==> config.mk <==
export PLATFORM = asap7
export DESIGN_NAME = redmule_mx_lane_decoder
export DESIGN_NICKNAME = d
export VERILOG_FILES = /design/src/rtl/redmule_mx_lane_decoder.sv
export SDC_FILE = /design/constraint.sdc
export NUM_CORES = 1
export LEC_CHECK = 0
export ABC_AREA = 1
export CAP_MARGIN = 20
export CORE_MARGIN = 0.5
export CORE_UTILIZATION = 30
export CORNER = TC
export CTS_BUF_LIST = BUFx2_ASAP7_75t_R BUFx4_ASAP7_75t_R BUFx8_ASAP7_75t_R
export CTS_CLUSTER_DIAMETER = 8
export DETAILED_ROUTE_END_ITERATION = 8
export DONT_BUFFER_PORTS = 1
export HOLD_SLACK_MARGIN = 15.0
export SYNTH_ARGS = -nofsm -noshare
export SYNTH_HDL_FRONTEND = slang
export SYNTH_SLANG_ARGS = --single-unit
export TNS_END_PERCENT = 30
==> constraint.sdc <==
# times in ps, capacitances in fF
create_clock -name clk_i -period 610 [get_ports clk_i]
set_input_delay 61 -clock clk_i [delete_from_list [all_inputs] [get_ports clk_i]]
set_output_delay 61 -clock clk_i [all_outputs]
set_load 0.5 [all_outputs]
==> src/rtl/redmule_mx_lane_decoder.sv <==
// redmule_mx_lane_decoder
// Joins one MX value word (DATA_W/8 FP8 elements) with its shared E8M0 scale,
// then drains the block as NUM_LANES FP16 values per beat. E4M3 or E5M2 is
// selected per block. The conversion is exact, so no rounding logic is needed.
module redmule_mx_lane_decoder #(
  parameter int unsigned DATA_W    = 256,
  parameter int unsigned BITW      = 16,
  parameter int unsigned NUM_LANES = 4
) (
  input  logic                        clk_i,
  input  logic                        rst_ni,
  input  logic                        mx_val_valid_i,
  output logic                        mx_val_ready_o,
  input  logic [DATA_W-1:0]           mx_val_data_i,
  input  logic                        mx_exp_valid_i,
  output logic                        mx_exp_ready_o,
  input  logic [7:0]                  mx_exp_data_i,
  input  logic                        fmt_i,
  output logic                        fp16_valid_o,
  input  logic                        fp16_ready_i,
  output logic [NUM_LANES*BITW-1:0]   fp16_data_o,
  output logic                        fp16_last_o
);

  localparam int unsigned NUM_ELEMS = DATA_W / 8;
  localparam int unsigned NUM_BEATS = NUM_ELEMS / NUM_LANES;
  localparam int unsigned CNT_W     = (NUM_BEATS > 1) ? $clog2(NUM_BEATS) : 1;
  localparam int unsigned BEAT_W    = NUM_LANES * 8;
  localparam logic [CNT_W-1:0] LAST_BEAT = CNT_W'(NUM_BEATS - 1);

  typedef enum logic {
    IDLE  = 1'b0,
    DRAIN = 1'b1
  } state_e;

  // Exact FP8 (E4M3/E5M2) times 2^(scale-127) to FP16; overflow saturates to
  // Inf and underflow flushes to signed zero.
  function automatic logic [15:0] mx_to_fp16(input logic [7:0] elem,
                                             input logic       fmt,
                                             input logic [7:0] scale);
    logic               sign;
    logic [4:0]         e8;
    logic [9:0]         mant;
    logic [9:0]         mant_n;
    logic [1:0]         shamt;
    logic               is_nan;
    logic               is_inf;
    logic               is_zero;
    logic               is_sub;
    logic signed [10:0] bias;
    logic signed [10:0] e_unb;
    logic signed [10:0] e_fp16;
    logic [15:0]        res;
    sign    = elem[7];
    is_zero = (elem[6:0] == 7'h00);
    if (fmt) begin
      e8     = elem[6:2];
      mant   = {elem[1:0], 8'h00};
      bias   = 11'sd15;
      is_nan = (elem[6:2] == 5'd31) && (elem[1:0] != 2'b00);
      is_inf = (elem[6:2] == 5'd31) && (elem[1:0] == 2'b00);
    end else begin
      e8     = {1'b0, elem[6:3]};
      mant   = {elem[2:0], 7'h00};
      bias   = 11'sd7;
      is_nan = (elem[6:0] == 7'h7F);
      is_inf = 1'b0;
    end
    is_sub = (e8 == 5'd0) && !is_zero;
    // Subnormals: shift past the leading one so it becomes the hidden bit.
    casez (mant[9:7])
      3'b1??:  shamt = 2'd1;
      3'b01?:  shamt = 2'd2;
      3'b001:  shamt = 2'd3;
      default: shamt = 2'd1;
    endcase
    if (is_sub) begin
      mant_n = mant << shamt;
      e_unb  = 11'sd1 - bias - $signed({9'd0, shamt});
    end else begin
      mant_n = mant;
      e_unb  = $signed({6'd0, e8}) - bias;
    end
    e_fp16 = e_unb + $signed({3'd0, scale}) - 11'sd127 + 11'sd15;
    if (scale == 8'hFF || is_nan) begin
      res = 16'h7E00;
    end else if (is_inf) begin
      res = {sign, 15'h7C00};
    end else if (is_zero) begin
      res = {sign, 15'h0000};
    end else if (e_fp16 >= 11'sd31) begin
      res = {sign, 15'h7C00};
    end else if (e_fp16 <= 11'sd0) begin
      res = {sign, 15'h0000};
    end else begin
      res = {sign, e_fp16[4:0], mant_n};
    end
    return res;
  endfunction

  state_e             state_q, state_d;
  logic [CNT_W-1:0]   cnt_q, cnt_d;
  logic [DATA_W-1:0]  val_q, val_d;
  logic [7:0]         exp_q, exp_d;
  logic               fmt_q, fmt_d;
  logic               can_acc_s;
  logic               accept_s;
  logic               hs_s;
  logic               last_hs_s;
  logic [BEAT_W-1:0]  beat_s;

  // Handshake decode: a block is taken only when both halves are present.
  always_comb begin
    hs_s           = fp16_valid_o & fp16_ready_i;
    last_hs_s      = hs_s & (cnt_q == LAST_BEAT);
    can_acc_s      = rst_ni & ((state_q == IDLE) | ((state_q == DRAIN) & last_hs_s));
    accept_s       = can_acc_s & mx_val_valid_i & mx_exp_valid_i;
    mx_val_ready_o = can_acc_s & mx_exp_valid_i;
    mx_exp_ready_o = can_acc_s & mx_val_valid_i;
  end

  // State register.
  always_ff @(posedge clk_i or negedge rst_ni) begin
    if (!rst_ni) begin
      state_q <= IDLE;
    end else begin
      state_q <= state_d;
    end
  end

  // Next-state logic; a last-beat handshake with a new accept stays in DRAIN.
  always_comb begin
    state_d = state_q;
    case (state_q)
      IDLE: begin
        if (accept_s) state_d = DRAIN;
        else          state_d = IDLE;
      end
      DRAIN: begin
        if (last_hs_s && !accept_s) state_d = IDLE;
        else                        state_d = DRAIN;
      end
      default: state_d = IDLE;
    endcase
  end

  // Datapath next-state: load on accept, advance the beat counter on handshake.
  always_comb begin
    cnt_d = cnt_q;
    val_d = val_q;
    exp_d = exp_q;
    fmt_d = fmt_q;
    if (accept_s) begin
      cnt_d = '0;
      val_d = mx_val_data_i;
      exp_d = mx_exp_data_i;
      fmt_d = fmt_i;
    end else if (hs_s) begin
      if (cnt_q == LAST_BEAT) cnt_d = '0;
      else                    cnt_d = cnt_q + CNT_W'(1);
    end else begin
      cnt_d = cnt_q;
    end
  end

  // Block and beat-counter registers.
  always_ff @(posedge clk_i or negedge rst_ni) begin
    if (!rst_ni) begin
      cnt_q <= '0;
      val_q <= '0;
      exp_q <= 8'h00;
      fmt_q <= 1'b0;
    end else begin
      cnt_q <= cnt_d;
      val_q <= val_d;
      exp_q <= exp_d;
      fmt_q <= fmt_d;
    end
  end

  // Output decode: lane k of beat b converts element b*NUM_LANES+k; data is zero when idle.
  always_comb begin
    fp16_valid_o = (state_q == DRAIN);
    fp16_last_o  = fp16_valid_o & (cnt_q == LAST_BEAT);
    beat_s       = val_q[cnt_q*BEAT_W +: BEAT_W];
    fp16_data_o  = '0;
    if (fp16_valid_o) begin
      for (int k = 0; k < NUM_LANES; k++) begin
        fp16_data_o[BITW*k +: BITW] = mx_to_fp16(beat_s[8*k +: 8], fmt_q, exp_q);
      end
    end else begin
      fp16_data_o = '0;
    end
  end

endmodule

==> asap7_excerpts/config.mk <==
# Some lines of asap7/config.mk
# The design's config.mk overrides what is set with ?=.
export DONT_USE_CELLS          = *x1p*_ASAP7* *xp*_ASAP7*
export DONT_USE_CELLS          += SDF* ICG*
export MIN_ROUTING_LAYER       ?= M2
export MIN_CLK_ROUTING_LAYER   ?= M4
export MAX_ROUTING_LAYER       ?= M7
==> asap7_excerpts/tech.lef <==
# Some lines of asap7/lef/asap7_tech_1x_201209.lef
LAYER M1
  TYPE ROUTING ;
  DIRECTION VERTICAL ;
  PITCH 0.036 ;
  WIDTH 0.018 ;
END M1
LAYER M2
  TYPE ROUTING ;
  DIRECTION HORIZONTAL ;
  WIDTH 0.018 ;
  PITCH 0.045 0.036 ;
END M2
LAYER M3
  TYPE ROUTING ;
  DIRECTION VERTICAL ;
  PITCH 0.036 ;
  WIDTH 0.018 ;
END M3
LAYER M4
  TYPE ROUTING ;
  DIRECTION HORIZONTAL ;
  PITCH 0.048 ;
  WIDTH 0.024 ;
END M4
LAYER M5
  TYPE ROUTING ;
  DIRECTION VERTICAL ;
  PITCH 0.048 ;
  WIDTH 0.024 ;
END M5
LAYER M6
  TYPE ROUTING ;
  DIRECTION HORIZONTAL ;
  PITCH 0.064 ;
  WIDTH 0.032 ;
END M6
LAYER M7
  TYPE ROUTING ;
  DIRECTION VERTICAL ;
  PITCH 0.064 ;
  WIDTH 0.032 ;
  TYPE ROUTING ;
  DIRECTION VERTICAL ;
END M7
# Some lines of asap7/lef/asap7sc7p5t_28_R_1x_220121a.lef
SITE asap7sc7p5t
  CLASS CORE ;
  SIZE 0.054 BY 0.270 ;
END asap7sc7p5t
==> asap7_excerpts/setRC.tcl <==
# Some lines of asap7/setRC.tcl
# Resistance in kohm and capacitance in fF, per um of wire. Final timing uses extracted values instead.
set_layer_rc -layer M2 -resistance 4.62311E-02 -capacitance 1.84542E-01
set_layer_rc -layer M3 -resistance 3.63251E-02 -capacitance 1.53955E-01
set_layer_rc -layer M4 -resistance 2.03083E-02 -capacitance 1.89434E-01
set_layer_rc -layer M5 -resistance 1.93005E-02 -capacitance 1.71593E-01
set_layer_rc -layer M6 -resistance 1.18619E-02 -capacitance 1.76146E-01
set_layer_rc -layer M7 -resistance 1.25311E-02 -capacitance 1.47030E-01
set_wire_rc -signal -resistance 3.23151E-02 -capacitance 1.73323E-01
set_wire_rc -clock -resistance 5.13971E-02 -capacitance 1.44549E-01
==> asap7_excerpts/cells.lib <==
/* An excerpt, not the whole library; the values are those that the flow read. It holds, for a
   selection of cell families, the type with the most instances after synthesis of run 1. Some cells
   of the worst setup path after layout of run 1 are included. Some of that path's arcs have their
   delay table, in full. Further tables are examples, with their first few index points only. All
   files have the units and conditions of the first. Everything else is left out. */
/* asap7/lib/NLDM/asap7sc7p5t_AO_RVT_TT_nldm_211120.lib.gz */
library (asap7sc7p5t_AO_RVT_TT_nldm_211120) {
  delay_model : table_lookup;
  capacitive_load_unit (1,ff);
  leakage_power_unit : "1pW";
  time_unit : "1ps";
  voltage_unit : "1V";
  input_threshold_pct_fall : 50;
  input_threshold_pct_rise : 50;
  nom_temperature : 25;
  nom_voltage : 0.7;
  output_threshold_pct_fall : 50;
  output_threshold_pct_rise : 50;
  slew_lower_threshold_pct_fall : 10;
  slew_lower_threshold_pct_rise : 10;
  slew_upper_threshold_pct_fall : 90;
  slew_upper_threshold_pct_rise : 90;
  operating_conditions (PVT_0P7V_25C) {
    process : 1;
    temperature : 25;
    voltage : 0.7;
  }
  cell (AO21x1_ASAP7_75t_R) {
    area : 0.08748;
    leakage_power () {
      value : 121.333;
    }
    pin (Y) {
      direction : output;
      function : "(A1 * A2) + (B)";
    }
    pin (A1) {
      direction : input;
      capacitance : 0.556025;
      rise_capacitance : 0.556025;
      fall_capacitance : 0.547479;
    }
    pin (A2) {
      direction : input;
      capacitance : 0.57002;
      rise_capacitance : 0.57002;
      fall_capacitance : 0.56961;
    }
    pin (B) {
      direction : input;
      capacitance : 0.570737;
      rise_capacitance : 0.56451;
      fall_capacitance : 0.570737;
    }
  }
}
/* asap7/lib/NLDM/asap7sc7p5t_OA_RVT_TT_nldm_211120.lib.gz */
library (asap7sc7p5t_OA_RVT_TT_nldm_211120) {
  lu_table_template (delay_template_7x7_x1) {
    variable_1 : input_net_transition;
    variable_2 : total_output_net_capacitance;
  }
  cell (OAI21x1_ASAP7_75t_R) {
    area : 0.11664;
    leakage_power () {
      value : 140.085;
    }
    pin (Y) {
      direction : output;
      function : "(!A1 * !A2) + (!B)";
      timing () {
        related_pin : "A1";
        timing_sense : negative_unate;
        timing_type : combinational;
        cell_fall (delay_template_7x7_x1) {
          index_1 ("5, 10, 20, 40, 80, 160, 320");
          index_2 ("0.72, 1.44, 2.88, 5.76, 11.52, 23.04, 46.08");
          values ( \
            "7.64595, 9.78613, 13.9435, 22.1568, 38.5133, 71.1851, 136.515", \
            "8.78214, 10.9496, 15.1471, 23.3949, 39.765, 72.4456, 137.773", \
            "10.4612, 12.9974, 17.48, 25.8351, 42.2298, 74.9463, 140.161", \
            "12.9795, 16.0822, 21.3603, 30.4874, 47.0291, 79.747, 144.937", \
            "16.2554, 20.3794, 27.0943, 38.0057, 56.4349, 89.3578, 154.443", \
            "20.0422, 25.7636, 34.7543, 49.0812, 71.4362, 107.899, 173.718", \
            "24.0582, 31.8729, 44.2144, 63.6931, 92.9993, 138.167, 212.049" \
          );
        }
      }
    }
    pin (A1) {
      direction : input;
      capacitance : 1.1124;
      rise_capacitance : 1.1124;
      fall_capacitance : 1.09705;
    }
    pin (A2) {
      direction : input;
      capacitance : 0.952497;
      rise_capacitance : 0.952497;
      fall_capacitance : 0.952422;
    }
    pin (B) {
      direction : input;
      capacitance : 1.25069;
      rise_capacitance : 1.24855;
      fall_capacitance : 1.25069;
    }
  }
}
/* asap7/lib/NLDM/asap7sc7p5t_SEQ_RVT_TT_nldm_220123.lib */
library (asap7sc7p5t_SEQ_RVT_TT_nldm_220123) {
  power_lut_template (passive_power_template_7x1) {
    variable_1 : input_transition_time;
  }
  cell (DFFASRHQNx1_ASAP7_75t_R) {
    area : 0.37908;
    leakage_power () {
      value : 288.555;
    }
    pin (QN) {
      direction : output;
      function : "IQN";
    }
    pin (CLK) {
      direction : input;
      capacitance : 0.462899;
      rise_capacitance : 0.462899;
      fall_capacitance : 0.461096;
      internal_power () {
        when : "(!D * !RESETN * !SETN * !QN)";
        rise_power (passive_power_template_7x1) {
          index_1 ("5, 10, 20");
          values ( \
            "0.267014, 0.264108, 0.259228" \
          );
        }
      }
    }
    pin (D) {
      direction : input;
      capacitance : 0.561679;
      rise_capacitance : 0.561679;
      fall_capacitance : 0.558755;
    }
    pin (RESETN) {
      direction : input;
      capacitance : 0.73979;
      rise_capacitance : 0.73979;
      fall_capacitance : 0.737324;
    }
    pin (SETN) {
      direction : input;
      capacitance : 1.07945;
      rise_capacitance : 1.07724;
      fall_capacitance : 1.07945;
    }
    ff (IQN,IQNN) {
      clear : "!SETN";
      clocked_on : "CLK";
      next_state : "!D";
      preset : "!RESETN";
    }
  }
}
/* asap7/lib/NLDM/asap7sc7p5t_SIMPLE_RVT_TT_nldm_211120.lib.gz */
library (asap7sc7p5t_SIMPLE_RVT_TT_nldm_211120) {
  lu_table_template (delay_template_7x7_x1) {
    variable_1 : input_net_transition;
    variable_2 : total_output_net_capacitance;
  }
  cell (NOR2x1_ASAP7_75t_R) {
    area : 0.08748;
    leakage_power () {
      value : 82.0628;
    }
    pin (Y) {
      direction : output;
      function : "(!A * !B)";
      timing () {
        related_pin : "A";
        timing_sense : negative_unate;
        timing_type : combinational;
        cell_rise (delay_template_7x7_x1) {
          index_1 ("5, 10, 20, 40, 80, 160, 320");
          index_2 ("0.72, 1.44, 2.88, 5.76, 11.52, 23.04, 46.08");
          values ( \
            "9.49606, 12.3667, 18.0219, 29.2492, 51.6506, 96.4158, 185.878", \
            "11.0345, 13.9278, 19.6124, 30.8605, 53.2708, 98.0424, 187.542", \
            "13.4771, 16.6966, 22.4117, 33.688, 56.1423, 100.93, 190.424", \
            "16.7342, 20.6124, 27.3509, 39.1046, 61.6119, 106.296, 196.011", \
            "20.8504, 25.9927, 34.468, 48.3573, 72.3288, 116.989, 206.751", \
            "25.2769, 32.434, 43.7216, 61.7229, 90.5384, 138.6, 228.136", \
            "29.8446, 39.6717, 55.2448, 79.5158, 115.908, 174.668, 271.132" \
          );
        }
      }
    }
    pin (A) {
      direction : input;
      capacitance : 1.00136;
      rise_capacitance : 0.963743;
      fall_capacitance : 1.00136;
    }
    pin (B) {
      direction : input;
      capacitance : 1.01718;
      rise_capacitance : 1.01718;
      fall_capacitance : 1.01471;
    }
  }
}
After elaboration in Yosys (flattened, before gate mapping)

Index checks and enable logic that the tools add are counted.

Reductions and logical operators: 39
Order comparisons: 8
Add/sub/neg operators: 22
Shifts and indexed selects: 5
Eq/ne operators: 18
Bitwise logic cells: 10
Multiplexer cells: 81

Operators by type and width:

| operator                | count |
|---|---|
| $shiftx A256 B9 Y32     | 1 |
| $mux W15                | 16 |
| $mux W10                | 12 |
| $mux W11                | 9 |
| $mux W16                | 4 |
| $mux W64                | 1 |
| $add A11 B5 Y11 const B | 4 |
| $add A11 B9 Y11         | 4 |
| $ge A11 B6 Y1 const B   | 4 |
| $le A11 B1 Y1 const B   | 4 |
| $sub A11 B3 Y11         | 4 |
| $sub A11 B8 Y11 const B | 4 |
| $sub A6 B11 Y11         | 4 |
| $mux W5                 | 8 |
| $shl A10 B2 Y10         | 4 |
| $eq A7 B7 Y1 const B    | 4 |
| $logic_not A7 Y1        | 4 |
| $eq A5 B5 Y1 const B    | 4 |
| $logic_not A5 Y1        | 4 |
| $mux W1                 | 18 |
| $pmux W2 S2             | 4 |
| $logic_and A1 B1 Y1     | 13 |
| $eq A3 B1 Y1 const B    | 4 |
| $sub A2 B11 Y11 const A | 1 |
| other kinds (15)        | 44 |

Input port bits: 270
Output and inout bits: 68
Word-level logic and storage cells: 188
Register bits after elaboration: 269

Longest topological paths before layout

Gate-level depths: netlist of run 1.

Depth after elaboration: 19
Depth in mapped cells: 26
Depth with buffers taken out: 25

Worst setup path after synthesis of run 1

No wires, ideal clock.

Path type: reg-to-output
Start point: register cnt_q[0]
End point: output fp16_data_o[40]
Setup slack: -62.5 ps
Data arrival time: 611.5 ps
Stages on the path, launching flop included: 25
Path buffers: 2
Data required time: 549.0 ps
Cells stage by stage: DFFASRHQNx1 -> BUFx12f -> BUFx6f -> NOR2x1 -> INVx1 -> AOI21x1 -> OAI21x1 -> AOI21x1 -> NOR2x1 -> NAND2x1 -> NOR2x1 -> NAND2x2 -> OAI21x1 -> XOR2x2 -> NAND2x1 -> INVx1 -> FAx1 -> INVx1 -> OAI21x1 -> OAI21x1 -> XNOR2x2 -> NAND3x1 -> OAI21x1 -> INVx1 -> AND4x1

Cells in the longest elaborated chain, start to end: 19
Elaborated cells on any way between the ends: 41
Those cells by class: add/sub: 5; order compare: 2; eq/ne: 4; shift: 2; mux: 19; reduce/logical: 9

Ends and longest elaborated chain:

| element                                      | RTL line | source |
|---|---|---|
| start: declaration                           | 102      | `logic [CNT_W-1:0] cnt_q, cnt_d;` |
| start signal: assignment                     | 174      | `cnt_q <= cnt_d;` |
| $shiftx A256 B9 Y32 (*)                      | 185      | `beat_s = val_q[cnt_q*BEAT_W +: BEAT_W];` |
| $mux W10                                     | 56       | `if (fmt) begin` |
| $mux W10                                     | 187      | `if (fp16_valid_o) begin` |
| $eq A3 B1 Y1 or $eq A2 B1 Y1 (tied branches) | 71       | `casez (mant[9:7])` |
| $pmux W2 S2                                  | 71       |  |
| $mux W2                                      | 187      |  |
| $sub A11 B3 Y11                              | 79       | `e_unb = 11'sd1 - bias - $signed({9'd0, shamt});` |
| $mux W11                                     | 77       | `if (is_sub) begin` |
| [... 3 more ...]                             | --       |  |
| $add A11 B5 Y11                              | 84       | `e_fp16 = e_unb + $signed({3'd0, scale}) - 11'sd127 + 11'sd15;` |
| $le A11 B1 Y1                                | 93       | `end else if (e_fp16 <= 11'sd0) begin` |
| $mux W15                                     | 93       |  |
| $mux W15                                     | 91       | `end else if (e_fp16 >= 11'sd31) begin` |
| $mux W15                                     | 89       | `end else if (is_zero) begin` |
| $mux W15                                     | 87       | `end else if (is_inf) begin` |
| $mux W16 (*)                                 | 85       | `if (scale == 8'hFF \|\| is_nan) begin` |
| $mux W64 (*)                                 | 187      |  |
| end: declaration                             | 21       | `output logic [NUM_LANES*BITW-1:0] fp16_data_o,` |

Every way passes the cells marked *; elsewhere a longest branch is shown, timed or not. The select of a mux whose other input is x is not followed.

Final worst setup path of run 1

Start point: register cnt_q[0]
End point: output fp16_data_o[10]

The elaborated chain is that of the path after synthesis.

Cells and area after synthesis of run 1, for the excerpt's cell types

Instances and area:

| cell type                     | count | area of all instances (um^2) |
|---|---|---|
| NOR2x1                        | 492   | 43.040 |
| AO21x1                        | 312   | 27.294 |
| DFFASRHQNx1                   | 269   | 101.973 |
| OAI21x1                       | 237   | 27.644 |
| types not in the excerpt (38) | 1173  | 110.589 |
| all cells                     | 2483  | 310.539 |

Worst setup path after layout of run 1, arc by arc

Extracted parasitics: loads include the wires, and delays are computed at the effective capacitance, not at the whole load.

Path type: reg-to-output
Clock arrival at the launching flip-flop: 85.2 ps

Arcs:

| cell type   | timing arc | edge in and out | input wire delay (ps) | slew at the input (ps) | fanout | output load (fF) | arc delay (ps) | output arrival (ps) |
|---|---|---|---|---|---|---|---|---|
| DFFASRHQNx1 | CLK to QN  | rise to fall    | 0.0                   | 15.8                   | 2      | 1.92             | 64.8           | 150.0 |
| BUFx6f      | A to Y     | fall to fall    | 0.1                   | 31.8                   | 9      | 18.93            | 33.0           | 183.1 |
| BUFx12f     | A to Y     | fall to fall    | 3.0                   | 31.3                   | 34     | 36.59            | 28.4           | 214.5 |
| AND2x2      | A to Y     | fall to fall    | 10.7                  | 46.3                   | 1      | 1.08             | 32.8           | 258.0 |
| NOR2x1      | A to Y     | fall to rise    | 0.1                   | 9.8                    | 1      | 1.17             | 12.8           | 270.9 |
| OAI21x1     | A1 to Y    | rise to fall    | 0.1                   | 16.7                   | 1      | 1.69             | 13.0           | 284.0 |
| NAND2x1     | B to Y     | fall to rise    | 0.3                   | 18.3                   | 2      | 2.95             | 22.1           | 306.3 |
| NOR2x1      | B to Y     | rise to fall    | 0.5                   | 33.5                   | 1      | 1.13             | 16.3           | 323.1 |
| NAND2x1     | A to Y     | fall to rise    | 0.1                   | 16.4                   | 2      | 2.75             | 22.5           | 345.7 |
| AOI21x1     | B to Y     | rise to fall    | 0.6                   | 32.5                   | 2      | 3.53             | 22.6           | 368.9 |
| NAND2x2     | A to Y     | fall to rise    | 0.5                   | 30.2                   | 3      | 2.75             | 21.7           | 391.0 |
| OAI21x1     | A2 to Y    | rise to fall    | 0.1                   | 22.9                   | 2      | 3.00             | 18.6           | 409.7 |
| XOR2x2      | A to Y     | fall to rise    | 0.7                   | 25.6                   | 2      | 2.93             | 42.3           | 452.7 |
| NOR2x2      | B to Y     | rise to fall    | 0.3                   | 20.3                   | 2      | 2.46             | 14.0           | 466.9 |
| FAx1        | CI to CON  | fall to rise    | 0.3                   | 15.6                   | 2      | 2.18             | 33.4           | 500.6 |
| FAx1        | CON to SN  | rise to fall    | 0.0                   | 57.2                   | 1      | 0.97             | 22.6           | 523.2 |
| BUFx3       | A to Y     | fall to fall    | 0.1                   | 33.9                   | 3      | 2.08             | 27.3           | 550.7 |
| OR3x1       | B to Y     | fall to fall    | 0.1                   | 10.3                   | 1      | 0.78             | 28.9           | 579.7 |
| AO21x1      | B to Y     | fall to fall    | 0.1                   | 12.2                   | 1      | 1.13             | 24.3           | 604.1 |
| OAI21x1     | A1 to Y    | fall to rise    | 0.1                   | 12.6                   | 1      | 1.01             | 13.8           | 618.0 |
| OAI21x1     | A2 to Y    | rise to fall    | 0.0                   | 17.5                   | 3      | 2.54             | 16.2           | 634.3 |
| BUFx3       | A to Y     | fall to fall    | 0.1                   | 26.2                   | 4      | 5.22             | 29.1           | 663.5 |
| OAI21x1     | B to Y     | fall to rise    | 0.3                   | 17.2                   | 1      | 1.04             | 10.2           | 674.1 |
| NAND2x1     | B to Y     | rise to fall    | 0.1                   | 16.6                   | 1      | 1.05             | 10.7           | 684.9 |
| AOI21x1     | A2 to Y    | fall to rise    | 0.1                   | 14.9                   | 1      | 1.14             | 14.5           | 699.5 |

Data arrival time: 699.6 ps
Data required time: 549.0 ps
Setup slack: -150.6 ps

==> results of run 1 <==
[per-stage QoR]
step           hold WS, ps  instance area, sq um  worst slack [ps]
2_1_floorplan         39.8                   324             -59.4
3_3_place_gp          60.1                   348             -55.9
3_5_place_dp          58.9                   348             -61.4
4_1_cts               9.10                   409              -147
5_1_grt               17.6                   415              -185
6_report              22.5                   415              -151
[layer usage]
metal,GRT usage,up-vias
M6,0,0
M4,0.0285,271
M1,-,10200
M7,0,-
M3,0.190,1525
M2,0.243,14200
M5,0.0184,0
[sequential cells by signal, indices dropped and copies added (netlist names)]
| register | count |
|---|---|
| cnt_q | 3 |
| exp_q | 8 |
| fmt_q | 1 |
| fp16_valid_o | 1 |
| val_q | 256 |
[synthesized netlist by cell type, drive strengths merged, types with 3 or more instances]
master       n  area share
NOR2       505        0.14
AO21       313       0.088
DFFASRHQN  269        0.33
INV        237       0.034
OAI21      237       0.089
NAND2      209       0.061
BUF        179       0.058
AOI21      166       0.062
AND3       132       0.037
AND2        62       0.017
NAND3       45       0.024
XOR2        34       0.018
OA21        17      0.0056
NOR3        15      0.0077
OR3          9      0.0025
XNOR2        9      0.0046
AO221        8      0.0038
OA211        7      0.0026
OR2          6      0.0017
AND4         5      0.0016
FA           4      0.0026
OR4          4      0.0013
AOI22        3      0.0014
[cell families (layout without fill, tap and decap cells)]
kind of cell | Yosys count | after routing | share of synthesized area
flip-flops | 269 | 269 | 0.328
XOR/XNOR | 43 | 43 | 0.0223
other | 2 | 297 | 0.000282
AO/OA/AOI/OAI | 753 | 753 | 0.254
buffers and inverters | 416 | 1380 | 0.0921
adder cells (fa/ha/maj) | 6 | 6 | 0.00347
AND/OR/NAND/NOR | 994 | 994 | 0.300
[path summary, 6_finish.rpt]
| check | from | cells after the start | end | slack [ps] |
|---|---|---|---|---|
| max | cnt_q[0] | 23 | fp16_data_o[10] | -151 |
| min | fp16_ready_i | 3 | cnt_q[0] | 22 |
| max reg2reg | cnt_q[1] | 11 | val_q[168] | 50 |
| min reg2reg | val_q[39] | 2 | val_q[39] | 70 |
| max in group asynchronous | rst_ni | 5 | val_q[247] | 419 |
| min in group asynchronous | rst_ni | 4 | val_q[112] | 27 |
[cell type report]
cell class	count	area, sq um	share of cell area
well taps	298	8.69	0.0209
tie cells	297	13.0	0.0313
inverters	237	10.8	0.0260
repair buffers	1077	89.8	0.216
multi-input cells	1796	181	0.435
clock buffers	55	9.01	0.0217
clock inverters	10	1.05	0.00253
flip-flops and latches	269	102	0.246
repair inverters	1	0.102	0.000246
[critical path: cells and delay by family (launching register included)]
family,cells,cell delay (ps)
DFF,1,65
AOI/OAI and AO/OA,8,133
adders and majority gates,1,56
and+or+nand+nor,9,182
buffers and inverters,4,118
xor gates and xnor gates,1,42
[what timing repair did]
item	4_1_cts	5_1_grt
setup buffers	17	2
endpoints found under the hold margin	538	93
gates cloned	1	0
pin swaps	27	2
hold buffers	664	53
setup endpoints to repair	32	32
==> flow_summary.json, run 1 <==
{
  "outcome": "complete, but fails checks",
  "violations": "setup timing",
  "required_ps": 549,
  "final_layout_size_suffix_gt1_frac": 0.357,
  "crit_path_top_delay_cell": "DFFASRHQNx1",
  "drtIter0Drc": 527,
  "final_common_cell": "BUFx2",
  "fin_cells": 4040,
  "ys.flop_type": "DFFASRHQNx1",
  "crit_path_cell_trace": "BUFx6f -> BUFx12f -> AND2x2 -> NOR2x1 -> OAI21x1 -> NAND2x1 -> NOR2x1 -> NAND2x1 -> AOI21x1 -> NAND2x2 -> OAI21x1 -> XOR2x2 -> NOR2x2 -> FAx1 -> BUFx3 -> OR3x1 -> AO21x1 -> OAI21x1 -> OAI21x1 -> BUFx3 -> OAI21x1 -> NAND2x1 -> AOI21x1",
  "crit_arrival_ps": 700,
  "io-pin-count": 338,
  "clkTransAtPathRegs_ps": 16,
  "die_w_um": 33.2,
  "setup_viol": 32,
  "wl_mm": 9.08,
  "ys_seq_area_frac": 0.328,
  "die-area_sq_mm": 0.00110,
  "grt_usage": 0.0982,
  "yosysWarnings": 1,
  "synth-async-reset-ratio": 1.00,
  "syn_inst": 2483,
  "relSlewSlack": 0.200,
  "max_freq_mhz": 1310,
  "routed.top_layer": "M5",
  "rsz0062_at_grt": "yes",
  "synth_area_sq_um": 311,
  "grt_overflow": 0,
  "finalSetupTns_ps": -4485,
  "syn-mean-instance-area_sq_um": 0.125,
  "routabilityCongestion": 0.564,
  "area_growth_pct": 33.6,
  "htree_levels": 2,
  "path_max_fanout": 34,
  "hpwl_mm": 6.77,
  "wire_per_inst_um": 2.25,
  "clock_sinks": 269,
  "worst_pin_slew_ps": 256,
  "post-route-util": 0.402,
  "grt_pass1_vias": 24300,
  "fp.dieH_um": 33.2,
  "io_buffers": 0,
  "drt-m2-wl_mm": 3.74,
  "drc": 0,
  "ant_nets": 0,
  "crit_path_start_kind": "flop",
  "final_nets": 3992,
  "finalCritPeriodShare": 1.25,
  "setup.worst_path.end_class": "primary output",
  "setup_ws_ps": -151,
  "dr.pass1.iters": 4,
  "hold_viol": 0,
  "num_vias": 26200,
  "root_buffer": "BUFx8",
  "hold_class": "in -> reg",
  "core_area_sq_mm": 0.00103,
  "num_rows": 119,
  "viasPerCell": 6.50,
  "wl_m4_um": 826,
  "min_period_ps": 761,
  "grt_max_degree": 270,
  "wl_m3_mm": 4.29,
  "synth-seq-cells": 269,
  "path_class": "reg -> out",
  "max_stage_delay_ps": 65,
  "n_antenna_cell": 0,
  "clockBufferDepth": 3,
  "crit_path_frequent_cell": "OAI21x1",
  "grt_pass1_wl_mm": 13.6,
  "clock_latency_ps": 87,
  "slew_violations": 0,
  "num-fill-cells": 5187,
  "final_cell_mix": "BUFx2, NOR2x1, AO21x1",
  "cts_inserted_buffers": 39,
  "start_util": 0.301,
  "fin_skew_ps": 7.09,
  "yosys.cell_types.count": 42,
  "cts_tree": "built",
  "drv_cap": 0,
  "dp_cells": 3235
}
Power of run 1 is left out: the tool's default activity adds up to more than one toggle a clock period on the data nets, which glitch-free logic cannot reach.
==> run 2, diff against run 1 <==
Settings changed: PLACE_DENSITY set to 0.57.
==> run 2 against run 1 <==
  * The flow still finishes with violations (setup timing)
  * Clock skew down 0.98 ps
  * Die area unchanged
  * Sequential share of layout area up 0.13 points
  * Global-route usage down 0.076 points
  * Cell count down 0.59%
  * Utilization down 0.21 points
  * Routed wire length about the same
  * Register-to-register slack worse by 11 ps
  * Maximum frequency down 0.88%
  * Worst setup slack worse by 6.8 ps
  * Count of clock-buffer cells in the layout up 1
  * Largest cell class unchanged
==> flow_summary.json, run 2 (synthesized netlist as in run 1, its figures left out) <==
{
  "fin_skew_ps": 6.11,
  "worst_pin_slew_ps": 284,
  "setup_ws_ps": -157,
  "wl_mm": 9.08,
  "path_class": "reg -> out",
  "hold_viol": 0,
  "viasPerCell": 6.55,
  "core_area_sq_mm": 0.00103,
  "io-pin-count": 338,
  "setup_viol": 32,
  "relSlewSlack": 0.112,
  "crit_path_top_delay_cell": "DFFASRHQNx1",
  "seq_area_sq_um": 102,
  "slew_violations": 0,
  "path_max_fanout": 11,
  "num_rows": 119,
  "final_nets": 3965,
  "cts_tree": "built",
  "ant_nets": 0,
  "root_buffer": "BUFx8",
  "fp.dieH_um": 33.2,
  "rr_worst_depth": 12,
  "r2r-start": "cnt_q[1]",
  "grt_pass1_vias": 23900,
  "drc": 0,
  "grt_usage": 0.0974,
  "reg2reg_to": "val_q[114]",
  "ff2ff_setup_slack_ps": 39,
  "grt_overflow": 0,
  "die_w_um": 33.2,
  "max_freq_mhz": 1300,
  "hpwl_mm": 6.84,
  "n_antenna_cell": 0,
  "max_stage_delay_ps": 64,
  "die-area_sq_mm": 0.00110,
  "final_layout_size_suffix_gt1_frac": 0.356,
  "critPathLaunch": "cnt_q[0]",
  "largest_reg_flops": 256,
  "final_cell_mix": "BUFx2, NOR2x1, AO21x1",
  "outcome": "complete, but fails checks",
  "drv_cap": 0,
  "clock_sinks": 269,
  "final_common_cell": "BUFx2",
  "clockBufferDepth": 3,
  "min_period_ps": 767,
  "crit_path_frequent_cell": "OAI21x1",
  "grt_pass1_wl_mm": 13.5,
  "dr.pass1.iters": 4,
  "clock_latency_ps": 85,
  "finalCritPeriodShare": 1.26,
  "htree_levels": 2,
  "required_ps": 549,
  "start_util": 0.301,
  "cts_inserted_buffers": 39,
  "num-fill-cells": 5295,
  "grt_max_degree": 221,
  "post-place-ws_ps": -77.0,
  "drtIter0Drc": 451,
  "largestRegisters": "val_q x256, exp_q x8, cnt_q x3",
  "io_buffers": 0,
  "crit_arrival_ps": 706,
  "top_register": "val_q",
  "violations": "setup timing",
  "hold_class": "in -> async",
  "routabilityCongestion": 0.568,
  "rsz0062_at_grt": "yes",
  "num_vias": 26300,
  "multiInputGateArea_sq_um": 181,
  "crit_path_start_kind": "flop",
  "area_growth_pct": 32.9,
  "clkTransAtPathRegs_ps": 15,
  "wire_per_inst_um": 2.26,
  "setup.worst_path.end_class": "primary output"
}
==> run 2: cell count changes in the layout (fill, tap and decap cells not counted), sizes merged <==
cell / change
CKINVDC: -1
INV: +2
BUF: -25
==> run 2: final cells by class <==
cell class,instances,share of cell area
clock inverter,12,0.00226
inverter,237,0.0262
sequential,269,0.247
tie,297,0.0315
timing repair buffer,1051,0.212
tap,298,0.0210
multi-input combinational,1796,0.439
clock buffer,56,0.0210
==> run 2: worst max-delay path by stage <==
stage | end | slack [ps] | depth (start not counted)
after floorplan | fp16_data_o[42] | -59 | 25
after global placement | fp16_data_o[45] | -67 | 25
after detailed placement | fp16_data_o[43] | -77 | 23
after CTS | fp16_data_o[43] | -158 | 25
after global routing | fp16_data_o[43] | -191 | 27
final | fp16_data_o[11] | -157 | 25
==> run 2: critical path, delay by kind of cell (launching register included) <==
kind,cells,cell delay [ps]
buf+inv,8,197
flops,1,64
compound gates,8,159
simple gates,8,137
fa+ha+maj,1,51
==> run 2: routing by layer <==
metal	up-vias	wire length, um	track usage	part of all wire
M3	1401	4260	0.189	0.47
M5	2	182	0.0144	0.020
M4	251	803	0.0286	0.088
M2	14500	3830	0.245	0.42
M6	0	0	0	0
M1	10200	-	-	-
M7	-	0	0	0
==> run 2: per-stage QoR <==
| step | cells | instance area [sq um] | util | hold WS (ps) | setup TNS [ps] |
|---|---|---|---|---|---|
| 2_1_floorplan | 2778 | 324 | - | 39.8 | -1632 |
| 3_3_place_gp | 3226 | 346 | 0.336 | 46.3 | -1922 |
| 3_5_place_dp | 3226 | 346 | 0.336 | 46.3 | -2126 |
| 4_1_cts | 3969 | 408 | 0.395 | 9.05 | -4831 |
| 5_1_grt | 4016 | 413 | 0.400 | 15.5 | -5825 |
| 6_report | 4016 | 413 | 0.400 | 18.4 | -4663 |
==> run 2: repair_timing <==
action	CTS	global route
pin swaps	31	15
gates cloned	2	1
setup buffers	12	7
endpoints found under the hold margin	337	36
gates resized for setup	44	13
hold buffers	662	37
setup endpoints to repair	32	32
Power of run 2 is left out for the same reason.
==> run 3, diff against run 2 <==
Settings changed: CORE_ASPECT_RATIO set to 1.75, CTS_BUF_LIST BUFx2_ASAP7_75t_R BUFx4_ASAP7_75t_R BUFx8_ASAP7_75t_R to BUFx4_ASAP7_75t_R BUFx8_ASAP7_75t_R.
==> run 3 against run 2 <==
  * The flow still finishes with violations (setup timing)
  * Critical path depth did not move
  * First-iteration DRC count fell by 27%
  * Non-clock buffer count increased by 111
  * Flip-flop and latch count unchanged
  * Register-to-register slack lost 12 ps
  * Die area increased by 0.23%
  * Largest cell class unchanged
==> flow_summary.json, run 3 (synthesized netlist as in run 1, its figures left out) <==
{
  "ant_nets": 0,
  "min_period_ps": 764,
  "n_antenna_cell": 0,
  "relSlewSlack": 0.275,
  "slew_violations": 0,
  "whs_endpoint": "exp_q[7]",
  "start_util": 0.302,
  "hp-start": "mx_exp_data_i[7]",
  "max_freq_mhz": 1310,
  "drv_cap": 0,
  "root_buffer": "BUFx8",
  "finalCritPeriodShare": 1.25,
  "core_area_sq_mm": 0.00103,
  "r2r-start": "cnt_q[0]",
  "final_layout_size_suffix_gt1_frac": 0.373,
  "cts_inserted_buffers": 31,
  "io-pin-count": 338,
  "grt_usage": 0.0974,
  "crit_path_start_kind": "flop",
  "hold_class": "in -> reg",
  "wl_mm": 9.16,
  "drc": 0,
  "crit_arrival_ps": 703,
  "num_rows": 157,
  "area_growth_pct": 35.8,
  "path_max_fanout": 8,
  "cts_tree": "built",
  "clockBufferDepth": 3,
  "fin_area_sq_um": 422,
  "clock_sinks": 269,
  "setup_viol": 32,
  "max_stage_delay_ps": 68,
  "rsz0062_at_grt": "yes",
  "path_class": "reg -> out",
  "io_buffers": 0,
  "htree_levels": 1,
  "fin_skew_ps": 5.33,
  "drtIter0Drc": 331,
  "num_vias": 26300,
  "min_path_cells": 4,
  "top_register": "val_q",
  "hpwl_mm": 6.93,
  "die-area_sq_mm": 0.00110,
  "hold_viol": 0,
  "final_nets": 4068,
  "largest_reg_flops": 256,
  "required_ps": 549,
  "crit_path_top_delay_cell": "DFFASRHQNx1",
  "rr_worst_depth": 12,
  "dr.pass1.iters": 4,
  "routabilityCongestion": 0.587,
  "holdWs_ps": 23.4,
  "setup_ws_ps": -154,
  "grt_pass1_wl_mm": 13.5,
  "fp.dieH_um": 43.6,
  "clock_latency_ps": 89,
  "clkTransAtPathRegs_ps": 16,
  "crit_path_frequent_cell": "NAND2x1",
  "worst_pin_slew_ps": 232,
  "wire_per_inst_um": 2.22,
  "ff2ff_setup_slack_ps": 27,
  "die_w_um": 25.3,
  "outcome": "complete, but fails checks",
  "largestRegisters": "val_q x256, exp_q x8, cnt_q x3",
  "grt_max_degree": 270,
  "reg2reg_to": "val_q[143]",
  "grt_pass1_vias": 24200,
  "grt_overflow": 0,
  "setup.worst_path.end_class": "primary output",
  "final_common_cell": "BUFx2",
  "final_cell_mix": "BUFx2, NOR2x1, AO21x1",
  "placed_area_sq_um": 348,
  "viasPerCell": 6.36,
  "violations": "setup timing"
}
run 3: critical path: cells and delay by family, from the launching register on:
family,cells,cell delay [ps]
buf+inv,6,141
flops,1,68
simple gates,12,237
fa+ha+maj,1,56
compound gates,6,105
run 3: cell type report:
class                      count  area (sq um)
clock buffer                  46          7.39
tap                          314          9.16
fill                        5205           606
multi-input combinational   1796           181
tie                          297          13.0
timing repair buffer        1162          97.3
clock inverter                10         0.656
sequential                   269           102
inverter                     237          10.9
run 3: per-stage QoR:
step / TNS, ps / instances / setup WS, ps / utilization
finish: -4620 / 4131 / -154 / 0.410
global route: -5689 / 4131 / -187 / 0.410
CTS: -4836 / 3985 / -159 / 0.398
detailed placement: -1930 / 3246 / -74.4 / 0.339
global placement: -1738 / 3246 / -67.0 / 0.339
floorplan: -1632 / 2778 / -59.4 / -
run 3: repair_timing:
item	in CTS	in global routing
cloned	2	1
hold endpoints to repair	538	171
pin swaps	54	43
hold buffers	665	133
setup endpoints to repair	32	32
setup buffers	16	9
run 3: how the worst max path moves through the flow:
stage / start / endpoint / slack, ps / cells after the start
floorplan: cnt_q[0] / fp16_data_o[42] / -59 / 25
global placement: cnt_q[0] / fp16_data_o[45] / -67 / 25
detailed placement: cnt_q[0] / fp16_data_o[45] / -74 / 25
CTS: cnt_q[0] / fp16_data_o[13] / -159 / 24
global route: cnt_q[0] / fp16_data_o[12] / -187 / 25
finish: cnt_q[0] / fp16_data_o[13] / -154 / 25
run 3: routing by layer:
layer	vias to the layer above	GRT usage	routed length [um]
M7	-	0	0
M6	0	0	0
M5	0	0.0190	232
M4	198	0.0236	722
M3	1287	0.211	4760
M2	14400	0.218	3450
M1	10400	-	-
Power of run 3 is left out for the same reason.
